===== config.mk =====
export PLATFORM = asap7
export DESIGN_NAME = divider
export DESIGN_NICKNAME = d
export VERILOG_FILES = /design/src/rtl/divider_pkg.sv /design/src/rtl/divider_div_step.sv /design/src/rtl/divider.sv
export SDC_FILE = /design/constraint.sdc
export NUM_CORES = 1
export LEC_CHECK = 0
export BUFFER_PORTS_ARGS = -buffer_cell BUFx2_ASAP7_75t_R
export CAP_MARGIN = 0
export CORE_ASPECT_RATIO = 0.7
export CORE_UTILIZATION = 35
export CORNER = BC
export CTS_BUF_LIST = BUFx8_ASAP7_75t_R
export DETAILED_ROUTE_END_ITERATION = 10
export PLACE_DENSITY = 0.58
export SYNTH_ARGS = -nofsm -noshare
export SYNTH_HDL_FRONTEND = slang
export SYNTH_SLANG_ARGS = --single-unit

===== constraint.sdc =====
# times in ps, capacitances in fF
create_clock -name clock -period 1000 [get_ports clock]
set_input_delay 50 -clock clock [delete_from_list [all_inputs] [get_ports clock]]
set_output_delay 50 -clock clock [all_outputs]
set_load 2 [all_outputs]

===== src/rtl/divider_pkg.sv =====
// -----------------------------------------------------------------------------
// divider_pkg
//   Shared CPU definitions used by the iterative divider.
//   Contents:
//     DIV_WIDTH          default operand/result width
//     STEP_W             width of the shift-subtract step counter
//     DIV_ZERO_QUOTIENT  quotient pattern written to LO on divide-by-zero
//                        (sliced to the operand width by the user)
//     div_state_t        divider FSM state encoding
// -----------------------------------------------------------------------------
package divider_pkg;

    localparam int DIV_WIDTH = 32;
    localparam int STEP_W    = 5;

    // Divide-by-zero produces an all-ones quotient. Held at 64 bits so any
    // operand width up to 64 can take its low slice.
    localparam logic [63:0] DIV_ZERO_QUOTIENT = '1;

    typedef enum logic [1:0] {
        IDLE    = 2'd0,
        BY_ZERO = 2'd1,
        RUN     = 2'd2,
        DONE    = 2'd3
    } div_state_t;

endpackage : divider_pkg


===== src/rtl/divider_div_step.sv =====
// -----------------------------------------------------------------------------
// div_step
//   One restoring shift-subtract step of an unsigned division.
//   Ports:
//     rem       current partial remainder (always < dvs)
//     bit_in    next dividend bit shifted into the partial remainder
//     dvs       divisor magnitude (non-zero)
//     rem_next  partial remainder after this step
//     q_bit     quotient bit produced by this step
// -----------------------------------------------------------------------------
module div_step #(
    parameter int WIDTH = 32
) (
    input  logic [WIDTH-1:0] rem,
    input  logic             bit_in,
    input  logic [WIDTH-1:0] dvs,
    output logic [WIDTH-1:0] rem_next,
    output logic             q_bit
);

    logic [WIDTH:0] shifted;
    logic [WIDTH:0] diff;

    // rem < dvs on entry, so the shifted value is < 2*dvs and fits WIDTH+1
    // bits; the top bit of the difference is therefore a clean borrow flag.
    assign shifted  = {rem, bit_in};
    assign diff     = shifted - {1'b0, dvs};
    assign q_bit    = ~diff[WIDTH];
    assign rem_next = q_bit ? diff[WIDTH-1:0] : shifted[WIDTH-1:0];

endmodule : div_step


===== src/rtl/divider.sv =====
// -----------------------------------------------------------------------------
// divider
//   Multi-cycle DIV/DIVU unit for the HI/LO register pair. Signed operands are
//   converted to magnitudes, divided by a restoring shift-subtract loop (one
//   step per clock), and the signs are fixed up on the final step.
//
//   Handshake: start is a request sampled only while the unit is idle (busy=0,
//   state IDLE) and cancel=0; signed_op, dividend and divisor are captured on
//   that same edge. busy stays high until the result is ready; result_valid is
//   a single-cycle strobe with hi/lo already carrying the new result. There is
//   no back-pressure on the result. cancel aborts any operation in progress
//   and the unit returns to IDLE without producing a result.
//
//   Ports:
//     clock         system clock, rising edge
//     reset         asynchronous active-low reset
//     start         request to begin a division
//     signed_op     1 = DIV (two's complement), 0 = DIVU
//     cancel        pipeline flush, aborts any operation in progress
//     dividend      rs operand
//     divisor       rt operand
//     busy          pipeline stall request while an operation runs
//     result_valid  one-cycle HI/LO write enable
//     hi            remainder
//     lo            quotient
//     state         current FSM state (debug visibility)
// -----------------------------------------------------------------------------
module divider
    import divider_pkg::*;
#(
    parameter int WIDTH = DIV_WIDTH
) (
    input  logic             clock,
    input  logic             reset,
    input  logic             start,
    input  logic             signed_op,
    input  logic             cancel,
    input  logic [WIDTH-1:0] dividend,
    input  logic [WIDTH-1:0] divisor,
    output logic             busy,
    output logic             result_valid,
    output logic [WIDTH-1:0] hi,
    output logic [WIDTH-1:0] lo,
    output div_state_t       state
);

    // Working registers. quo starts as the dividend magnitude and is shifted
    // left each step: its MSB feeds the remainder, quotient bits enter at LSB.
    // On the divide-by-zero path quo holds the raw dividend bit pattern.
    logic [WIDTH-1:0]  rem;
    logic [WIDTH-1:0]  quo;
    logic [WIDTH-1:0]  dvs;
    logic [STEP_W-1:0] step;
    logic              neg_q;
    logic              neg_r;

    logic              accept;
    logic              last_step;
    logic [WIDTH-1:0]  dividend_mag;
    logic [WIDTH-1:0]  divisor_mag;
    logic [WIDTH-1:0]  step_rem;
    logic              step_q;
    logic [WIDTH-1:0]  quo_next;
    logic [WIDTH-1:0]  final_q;
    logic [WIDTH-1:0]  final_r;

    assign accept    = start && !cancel;
    assign last_step = (step == STEP_W'(WIDTH - 1));

    // Magnitudes: in signed mode a negative operand is negated. The most
    // negative value maps to itself, which is its correct unsigned magnitude.
    assign dividend_mag = (signed_op && dividend[WIDTH-1]) ? -dividend : dividend;
    assign divisor_mag  = (signed_op && divisor[WIDTH-1])  ? -divisor  : divisor;

    div_step #(
        .WIDTH (WIDTH)
    ) u_step (
        .rem      (rem),
        .bit_in   (quo[WIDTH-1]),
        .dvs      (dvs),
        .rem_next (step_rem),
        .q_bit    (step_q)
    );

    assign quo_next = {quo[WIDTH-2:0], step_q};

    // Sign fix-up applied on the last step. Quotient negation wraps, so
    // most-negative / -1 yields the most-negative value without trapping.
    assign final_q = neg_q ? -quo_next : quo_next;
    assign final_r = neg_r ? -step_rem : step_rem;

    always_ff @(posedge clock or negedge reset) begin
        if (!reset) begin
            state        <= IDLE;
            step         <= '0;
            busy         <= 1'b0;
            result_valid <= 1'b0;
            hi           <= '0;
            lo           <= '0;
            rem          <= '0;
            quo          <= '0;
            dvs          <= '0;
            neg_q        <= 1'b0;
            neg_r        <= 1'b0;
        end else begin
            // result_valid is a strobe; only the transition into DONE sets it.
            result_valid <= 1'b0;

            case (state)
                IDLE: begin
                    busy <= 1'b0;
                    if (accept) begin
                        step  <= '0;
                        rem   <= '0;
                        dvs   <= divisor_mag;
                        neg_q <= signed_op && (dividend[WIDTH-1] ^ divisor[WIDTH-1]);
                        neg_r <= signed_op && dividend[WIDTH-1];
                        busy  <= 1'b1;
                        if (divisor == '0) begin
                            quo   <= dividend;
                            state <= BY_ZERO;
                        end else begin
                            quo   <= dividend_mag;
                            state <= RUN;
                        end
                    end
                end

                BY_ZERO: begin
                    busy <= 1'b0;
                    if (cancel) begin
                        state <= IDLE;
                    end else begin
                        lo           <= DIV_ZERO_QUOTIENT[WIDTH-1:0];
                        hi           <= quo;
                        result_valid <= 1'b1;
                        state        <= DONE;
                    end
                end

                RUN: begin
                    if (cancel) begin
                        busy  <= 1'b0;
                        step  <= '0;
                        state <= IDLE;
                    end else begin
                        rem  <= step_rem;
                        quo  <= quo_next;
                        step <= step + 1'b1;
                        if (last_step) begin
                            busy         <= 1'b0;
                            lo           <= final_q;
                            hi           <= final_r;
                            result_valid <= 1'b1;
                            step         <= '0;
                            state        <= DONE;
                        end
                    end
                end

                DONE: begin
                    // The result was already written on entry; cancel and
                    // start have nothing left to affect here.
                    busy  <= 1'b0;
                    state <= IDLE;
                end

                default: begin
                    busy  <= 1'b0;
                    state <= IDLE;
                end
            endcase
        end
    end

endmodule : divider


Yosys cells after proc, flatten, opt, wreduce, memory -nomap -nowiden
Index checks and enable logic that the tools add are counted.
Widths: inputs -> output; s select.
{ "word_totals": {"ff_bits": 171, "input_bits": 69, "output_inout_bits": 68, "wordCells": 81} }
{ "classes": {"n_addsub": 6, "eq_ne": 9, "mux": 38, "n_bitwise": 2, "n_reduce_logical": 15} }
{ "ops": {"columns": ["operator", "n"], "rows": [
  ["$mux 32", 16],
  ["$pmux 32 s2", 4],
  ["$neg 32->32", 4],
  ["$sub 33x32->33", 1],
  ["$logic_not 32->1", 1],
  ["$mux 5", 3],
  ["$mux 2", 5],
  ["$pmux 5 s2", 1],
  ["$ne 2x2->1 const B", 4],
  ["$pmux 2 s4", 1],
  ["$mux 1", 6],
  ["$reduce_and 2->1", 3],
  ["$add 5x1->5 const B", 1],
  ["$eq 5x5->1 const B", 1],
  ["$eq 2x2->1 const B", 2],
  ["$logic_and 1x1->1", 4],
  ["$reduce_and 4->1", 1],
  ["$reduce_bool 2->1", 2],
  ["$ne 3x3->1 const B", 1],
  ["$pmux 1 s3", 1],
  ["$reduce_and 3->1", 1],
  ["$eq 2x1->1 const B", 1],
  ["$logic_not 2->1", 1],
  ["$pmux 1 s2", 1],
  ["4 further kinds", 4]
]} }

Logic depth before layout (Yosys ltp)
Gate-level depths: netlist (run 1).
{ "logic_depth": {"ltp_word": 7, "mapped_depth": 18, "mapped_depth_nobuf": 16} }

Hierarchy
From an unflattened synthesis (run 1), not the netlist that was laid out.
{ "hier_totals": {"hier_cells": 1670, "hier_area_um2": 217.082} }
{ "modules_own_cells": {"columns": ["module", "instances", "cells_each", "area_per_inst_um2"], "rows": [
  ["divider", 1, 1217, 167.510],
  ["div_step", 1, 453, 49.572]
]} }

Worst setup path before layout (run 1)
OpenSTA, ideal clock, no wires.
{ "synth_timing": {"kind": "in2reg", "from": "input port divisor[4]", "to": "register quo[15]", "setup_ps": 5.4, "arrival_time_ps": 468.2, "required_ps": 994.6, "slack_ps": 526.4, "stages": 15, "n_path_buf": 1, "path_cell_list": "OR5x1 > OR4x1 > OR3x1 > OR3x1 > OR3x1 > OR4x1 > OR4x1 > OR5x1 > OR4x1 > AND3x1 > BUFx3 > NAND2x1 > XNOR2x2 > OA211x2 > AO21x1"} }
{ "synth_via": {"elab_chain_len": 4} }
{ "synth_lines": {"columns": ["element", "line_no", "text"], "rows": [
  ["start, declared", "divider.sv:39", "input logic [WIDTH-1:0] divisor,"],
  ["$logic_not 32->1", "divider.sv:119", "if (divisor == '0) begin"],
  ["$mux 32", "divider.sv:119", null],
  ["$mux 32", "divider.sv:112", "if (accept) begin"],
  ["$pmux 32 s2", "divider.sv:109", "case (state)"],
  ["end signal, assigned", "divider.sv:120", "quo <= dividend;"],
  ["end signal, assigned", "divider.sv:123", "quo <= dividend_mag;"],
  ["end signal, assigned", "divider.sv:148", "quo <= quo_next;"],
  ["end, declared", "divider.sv:51", "logic [WIDTH-1:0] quo;"]
]} }
Every way passes these cells. The select of a mux whose other input is x is not followed.
A chain may end at the register's enable or synchronous reset.

Final worst setup path (run 1)
{ "layout_timing": {"from": "register quo[31]", "to": "register hi[28]"} }
{ "layout_via": {"elab_chain_len": 7} }
{ "layout_lines": {"columns": ["element", "line_no", "text"], "rows": [
  ["$sub 33x32->33", "divider_div_step.sv:27", "assign diff = shifted - {1'b0, dvs};"],
  ["$mux 32 *", "divider_div_step.sv:29", "assign rem_next = q_bit ? diff[WIDTH-1:0] : shifted[WIDTH-1:0];"],
  ["$neg 32->32", "divider.sv:90", "assign final_r = neg_r ? -step_rem : step_rem;"],
  ["$mux 32 *", "divider.sv:90", null],
  ["$mux 32 *", "divider.sv:150", "if (last_step) begin"],
  ["$mux 32 *", "divider.sv:142", "if (cancel) begin"],
  ["$pmux 32 s2 *", "divider.sv:109", null],
  ["end signal, assigned", "divider.sv:135", "hi <= quo;"],
  ["end signal, assigned", "divider.sv:153", "hi <= final_r;"],
  ["end, declared", "divider.sv:42", "output logic [WIDTH-1:0] hi,"]
]} }
Mark *: on every way between the ends. The rest lies on a longest branch, timed or not. The select of a mux whose other input is x is not followed.

==> results of run 1 <==
-- cell usage after synthesis, drive strengths merged --
| master | n |
|---|---|
| AOI211 | 9 |
| OR5 | 8 |
| AND4 | 26 |
| AND2 | 99 |
| AO32 | 16 |
| OR3 | 92 |
| NAND3 | 7 |
| MAJ | 15 |
| AOI221 | 11 |
| AND3 | 88 |
| AO31 | 5 |
| OA211 | 69 |
| DFFASRHQN | 171 |
| OR2 | 30 |
| AOI22 | 26 |
| INV | 150 |
| BUF | 95 |
| OAI21 | 26 |
| NOR2 | 24 |
| AO211 | 2 |
| XNOR2 | 127 |
| AOI21 | 24 |
| OA31 | 4 |
| AO221 | 14 |
| NOR3 | 13 |
| TIEHI | 1 |
| XOR2 | 37 |
| OA222 | 2 |
| AO22 | 9 |
| AND5 | 11 |
| NAND2 | 92 |
| FA | 1 |
| OR4 | 19 |
| OA21 | 107 |
| AO21 | 144 |
| OAI22 | 21 |
-- stage by stage --
| stage | area, um^2 | utilization (%) | hold slack (ps) | total power (W) |
|---|---|---|---|---|
| 6_report | 231 | 39.1 | 16.9 | 0.00199 |
| 5_1_grt | 231 | 39.1 | 20.6 | 0.00205 |
| 4_1_cts | 231 | 39.1 | 19.9 | 0.00198 |
| 3_5_place_dp | 227 | 38.3 | 38.5 | 0.00179 |
| 3_3_place_gp | 227 | 38.3 | 38.3 | 0.00178 |
| 2_1_floorplan | 218 | - | 33.1 | 0.00161 |
-- flip-flops by register name (all words and copies together), names as in the netlist --
register      count
quo              32
rem              32
state             2
neg_q             1
dvs              32
result_valid      1
neg_r             1
lo               32
hi               32
busy              1
step              5
-- critical path, delay by kind of cell (launching register included) --
kind,cells,cell delay [ps]
AOI/OAI and AO/OA,7,205
and+or+nand+nor,5,162
xor gates and xnor gates,1,66
DFF,1,65
adders and majority gates,2,51
-- power groups by stage --
stage	Clock (W)	Sequential, W	Combinational (W)
floorplan	0	0.000440	0.00117
global placement	0	0.000485	0.00130
detailed placement	0	0.000486	0.00131
CTS	0.000196	0.000480	0.00131
global route	0.000203	0.000487	0.00136
finish	0.000194	0.000480	0.00131
-- area by class of cell --
cell class | count | area share [%]
clock buffers | 17 | 1.29
clock inverters | 15 | 0.618
inverters | 150 | 2.84
multi-input cells | 1178 | 57.0
flip-flops and latches | 171 | 28.0
well taps | 188 | 2.37
tie cells | 171 | 3.23
repair buffers | 145 | 4.66
-- cells by family (layout without fill, tap and decap cells) --
logic type                 Yosys count  after routing  share of synthesized area [%]
buffers and inverters              245            327                           6.44
adders and majority gates           16             16                           1.03
xor gates and xnor gates           164            164                           12.5
other                                1            171                         0.0208
and+or+nand+nor                    509            509                           22.5
DFF                                171            171                           30.8
AOI/OAI and AO/OA                  489            489                           26.7
-- worst max-delay path by stage --
| stage | slack, ps | start | end |
|---|---|---|---|
| after floorplan | 526 | divisor[4] | quo[15] |
| after global placement | 404 | divisor[0] | quo[3] |
| after detailed placement | 398 | divisor[0] | quo[3] |
| after CTS | 422 | dvs[0] | hi[30] |
| after global routing | 396 | state[0] | hi[28] |
| final | 414 | quo[31] | hi[28] |
-- routing by layer --
metal	global-route usage (%)	vias up
M1	-	5936
M2	24.4	9482
M3	17.0	999
M4	2.67	140
M5	1.65	4
M6	0	0
M7	0	-
==> impl_metrics.env, run 1 <==
export IMPL_drive_above_1_share_pct=36.2
export IMPL_worst_setup_path_type="reg -> reg"
export IMPL_syn_cell_area_um2=210
export IMPL_wirelength_mm=5.52
export IMPL_cts_buffers=17
export IMPL_power_frac_seq_pct=24.2
export IMPL_synth_top_area_share_pct=30.8
export IMPL_drcViolationCount=0
export IMPL_worstReg2RegStart="quo[31]"
export IMPL_die_w_um=31.3
export IMPL_ys_types=38
export IMPL_fill_cells=3012
export IMPL_cts_resized_gates=0
export IMPL_min_path_type="in -> async"
export IMPL_drtIter0Drc=392
export IMPL_vias_per_cell=8.14
export IMPL_fmax_ghz=1.71
export IMPL_most_common_layout_cells="DFFASRHQNx1 (171), TIEHIx1 (171), INVx1 (152), AO21x1 (144), BUFx2 (135)"
export IMPL_wl_m2_mm=2.33
export IMPL_stdcell_count=2035
export IMPL_grt_util_all_layers_pct=9.30
export IMPL_clock_latency_ps=53
export IMPL_grt_pass1_vias=14300
export IMPL_ys_seq_elements=171
export IMPL_die_area_um2=704
export IMPL_seq_area_frac_synth_pct=30.8
export IMPL_critPathMaxFanout=28
export IMPL_post_place_ws_ps=398
export IMPL_clockBufferDepth=2
export IMPL_start_util_pct=35.5
export IMPL_overflow=0
export IMPL_vias=16600
export IMPL_power_per_cell_area_nw_per_um2=8590
export IMPL_multi_input_area_um2=132
export IMPL_topRoutingLayerUsed="M6"
export IMPL_final_hold_viol_count=0
export IMPL_endpoint_kind="flop"
export IMPL_internal_power_w=0.00109
export IMPL_avgSynthCellArea_um2=0.132
export IMPL_seq_area_um2=64.8
export IMPL_grt_max_degree=106
export IMPL_slowest_stage="XNOR2x2"
export IMPL_drv_slew=0
export IMPL_r2r_end="hi[28]"
export IMPL_path_clk_slew_ps=15
export IMPL_dr_wl_m3_mm=2.51
export IMPL_final_nets=1904
export IMPL_yosysTopAreaCell="DFFASRHQNx1"
export IMPL_place_congestion=0.585
export IMPL_ff2ff_setup_slack_ps=414
export IMPL_required_ps=1037
export IMPL_detail_route_wl_per_cell_um=2.71
export IMPL_syn_inst=1595
export IMPL_finalCriticalPeriod_ps=586
export IMPL_clock_skew_ps=4.26
export IMPL_setup_ws_ps=414
export IMPL_diodes=0
export IMPL_path_cells="AND2x2 -> FAx1 -> MAJx2 -> OA21x2 -> OA211x2 -> OA21x2 -> NOR2x1 -> OA21x2 -> XNOR2x2 -> NAND2x1 -> AOI211x1 -> AND5x1 -> AND5x1 -> AO21x1 -> AOI211x1"
export IMPL_p_switching_w=0.000896
export IMPL_cts_setup_buffers=0
export IMPL_worst_slew_pin_slew_ps=226
export IMPL_cts_tree="built"
export IMPL_max_vdd_ir_drop_mv=3.57
export IMPL_synthTopCellsByArea="DFFASRHQNx1 (31%), XNOR2x2 (9.5%), AO21x1 (6.0%)"
export IMPL_fin_tns_setup_ps=0
export IMPL_cts_max_level=4
export IMPL_finalCritPeriodShare_pct=58.6
export IMPL_cts_sink_count=171
export IMPL_status="finished, final reports clean"
export IMPL_max_stage_delay_ps=66
export IMPL_sw_frac_of_total_pct=45.1
export IMPL_die_y_um=22.5
export IMPL_cp_common_cell="OA21x2"
export IMPL_area_growth_pct=10.1
export IMPL_combPwrFrac_pct=66.1
export IMPL_grt_pass1_wl_mm=8.20
export IMPL_portBuffers=136
export IMPL_maxCapViolations=0
export IMPL_worstPathArrival_ps=624
export IMPL_p_leak_nw=139
export IMPL_hold_buffers=0
export IMPL_io_pin_count=137
export IMPL_ys_warnings_count=1
export IMPL_wl_m4_um=546
export IMPL_cts_root_buf="BUFx8"
export IMPL_clock_power_share_pct=9.7
export IMPL_core_area_um2=592
export IMPL_ant_nets=0
export IMPL_firstDrtPassIters=4
export IMPL_dp_cells=2003
export IMPL_worst_r2r_path_depth=15
export IMPL_rsz0062_at_grt="no"
export IMPL_hpwl_mm=4.16
export IMPL_startpoint_type="flop"
export IMPL_relSlewSlack_pct=29.2
export IMPL_rows=75
export IMPL_setup_viol=0
No activity file was read; power rests on OpenSTA's default activity.
==> run 2: changes to the inputs <==
ABC_AREA = 1   (was default)
PLACE_DENSITY = 0.59   (was 0.58)
clock period = 480 ps   (was 1000 ps; I/O delays follow)
==> run 2 against run 1 <==
Effect of this change: routed wire length up 22%; count of clock-buffer cells in the layout up 1; synthesized cell count up 29%; critical path type unchanged; clock skew up 1.1 ps; worst setup slack worse by 390 ps.
==> impl_metrics.env, run 2 <==
export IMPL_status="finished, final reports clean"
export IMPL_cp_common_cell="OAI21x1"
export IMPL_dr_wl_m3_mm=2.84
export IMPL_final_common_cell="NAND2x1"
export IMPL_area_growth_pct=9.94
export IMPL_worstPathArrival_ps=496
export IMPL_slowest_stage="DFFASRHQNx1"
export IMPL_setup_viol=0
export IMPL_grt_pass1_vias=16600
export IMPL_rsz0062_at_grt="no"
export IMPL_post_place_ws_ps=28.8
export IMPL_cts_setup_buffers=0
export IMPL_fin_tns_setup_ps=0
export IMPL_die_y_um=24.2
export IMPL_fin_util_pct=39.1
export IMPL_syn_cell_area_um2=246
export IMPL_avgSynthCellArea_um2=0.120
export IMPL_multi_input_area_um2=160
export IMPL_synth_fa_ha_area_share_pct=0.0830
export IMPL_grt_util_all_layers_pct=9.75
export IMPL_ys_seq_elements=171
export IMPL_firstDrtPassIters=4
export IMPL_worst_slew_pin_slew_ps=199
export IMPL_fill_cells=3502
export IMPL_final_hold_viol_count=0
export IMPL_drtIter0Drc=424
export IMPL_setup_ws_ps=21.8
export IMPL_clockBufferDepth=2
export IMPL_worst_setup_path_type="reg -> reg"
export IMPL_rows=81
export IMPL_maxCapViolations=0
export IMPL_yosysTopAreaCell="DFFASRHQNx1"
export IMPL_seq_area_um2=64.8
export IMPL_die_w_um=33.7
export IMPL_hpwl_mm=5.38
export IMPL_relSlewSlack_pct=37.7
export IMPL_drive_above_1_share_pct=21.7
export IMPL_wirelength_mm=6.71
export IMPL_finalCritPeriodShare_pct=95.5
export IMPL_synth_flop_cell="DFFASRHQNx1"
export IMPL_vias=19100
export IMPL_cts_root_buf="BUFx8"
export IMPL_cts_buffers=17
export IMPL_grt_pass1_wl_mm=9.87
export IMPL_portBuffers=136
export IMPL_ys_warnings_count=1
export IMPL_synth_comb_area_leader="simple AND/OR/NAND/NOR gates"
export IMPL_startpoint_type="flop"
export IMPL_max_stage_delay_ps=46
export IMPL_wl_m4_um=910
export IMPL_synth_common_cells="NAND2x1 (272), INVx1 (266), NOR2x1 (265), AO21x1 (182)"
export IMPL_overflow=0
export IMPL_path_clk_slew_ps=17
export IMPL_wl_m2_mm=2.84
export IMPL_endpoint_kind="flop"
export IMPL_required_ps=518
export IMPL_cts_tree="built"
export IMPL_most_common_layout_cells="NAND2x1 (272), INVx1 (264), NOR2x1 (264), AO21x1 (182)"
export IMPL_start_util_pct=35.5
export IMPL_async_flop_share_pct=100
export IMPL_path_cells="INVx1 -> NAND2x1 -> INVx1 -> FAx1 -> INVx1 -> NOR2x1 -> OAI21x1 -> OAI21x1 -> NAND2x1 -> AOI21x1 -> OAI21x1 -> BUFx3 -> AOI21x1 -> NOR2x1 -> NAND2x2 -> NOR2x2 -> NAND2x1 -> NOR2x2 -> AOI21x1 -> OAI21x1 -> NAND2x1 -> NOR2x1 -> OAI21x1"
export IMPL_synth_simple_area_share_pct=28.4
export IMPL_clock_latency_ps=53
export IMPL_fmax_ghz=2.18
export IMPL_synth_xor_area_share_pct=11.1
export IMPL_drcViolationCount=0
export IMPL_finalCriticalPeriod_ps=458
export IMPL_critPathMaxFanout=16
export IMPL_synthTopCellsByArea="DFFASRHQNx1 (26%), NAND2x1 (9.7%), NOR2x1 (9.4%)"
export IMPL_detail_route_wl_per_cell_um=2.65
export IMPL_min_path_type="in -> reg"
export IMPL_drv_slew=0
export IMPL_clock_skew_ps=5.37
export IMPL_final_nets=2388
export IMPL_place_congestion=0.621
export IMPL_vias_per_cell=7.54
export IMPL_ys_types=40
export IMPL_syn_inst=2051
export IMPL_grt_max_degree=66
export IMPL_die_area_um2=815
export IMPL_diodes=0
export IMPL_ff2ff_setup_slack_ps=22
export IMPL_synth_compound_area_share_pct=25.6
export IMPL_seq_area_frac_synth_pct=26.3
export IMPL_cts_sink_count=171
export IMPL_cts_max_level=4
export IMPL_io_pin_count=137
export IMPL_synth_top_area_share_pct=26.3
export IMPL_ant_nets=0
export IMPL_core_area_um2=692
export IMPL_post_synth_top_count_cell="NAND2x1"
run 2: what timing repair did:
| item | CTS | global route |
|---|---|---|
| hold buffers | 14 | 0 |
| gates resized for setup | 0 | 0 |
| hold endpoints to repair | 20 | 0 |
run 2: final timing paths:
path | start | to | cells past startpoint
setup / recovery | dvs[0] | hi[24] | 23
hold / removal | divisor[13] | dvs[13] | 3
setup reg to reg | dvs[0] | hi[24] | 23
hold reg to reg | hi[15] | hi[15] | 1
max in group asynchronous | reset | hi[29] | 3
min in group asynchronous | reset | hi[10] | 2
run 2: through the flow:
stage                     area, um^2  hold slack [ps]  cells
after global placement           264             38.2   2488
after detailed placement         264             38.2   2488
final                            270             3.06   2533
after floorplan                  253             7.10   2221
after CTS                        270            0.140   2533
after global routing             270            0.418   2533
run 2: cell type report:
cell class	count	share of cell area, %
well taps	203	2.19
multi-input cells	1498	59.3
clock inverters	13	0.717
repair buffers	191	5.57
clock buffers	18	1.16
flip-flops and latches	171	24.0
inverters	268	4.36
tie cells	171	2.77
run 2: critical path, delay by kind of cell (launching register included):
family	cells	cell delay [ps]
compound gates	8	116
fa+ha+maj	1	30
buf+inv	4	85
flops	1	46
simple gates	10	155
run 2: cells by family after synthesis:
| family | Yosys count |
|---|---|
| fa+ha+maj | 1 |
| buf+inv | 381 |
| other cells | 1 |
| simple gates | 752 |
| xor+xnor | 169 |
| flops | 171 |
| compound gates | 576 |
run 2: routing by layer:
metal	share of wire [%]	GRT usage, %	vias to the layer above
M1	-	-	6965
M2	42	25.7	10800
M3	42	16.9	1238
M4	14	4.05	101
M5	1.7	1.38	0
M6	0	0	0
M7	0	0	-
Power of run 2 is left out: the tool's default activity adds up to more than one toggle a clock period on the data nets, which glitch-free logic cannot reach.
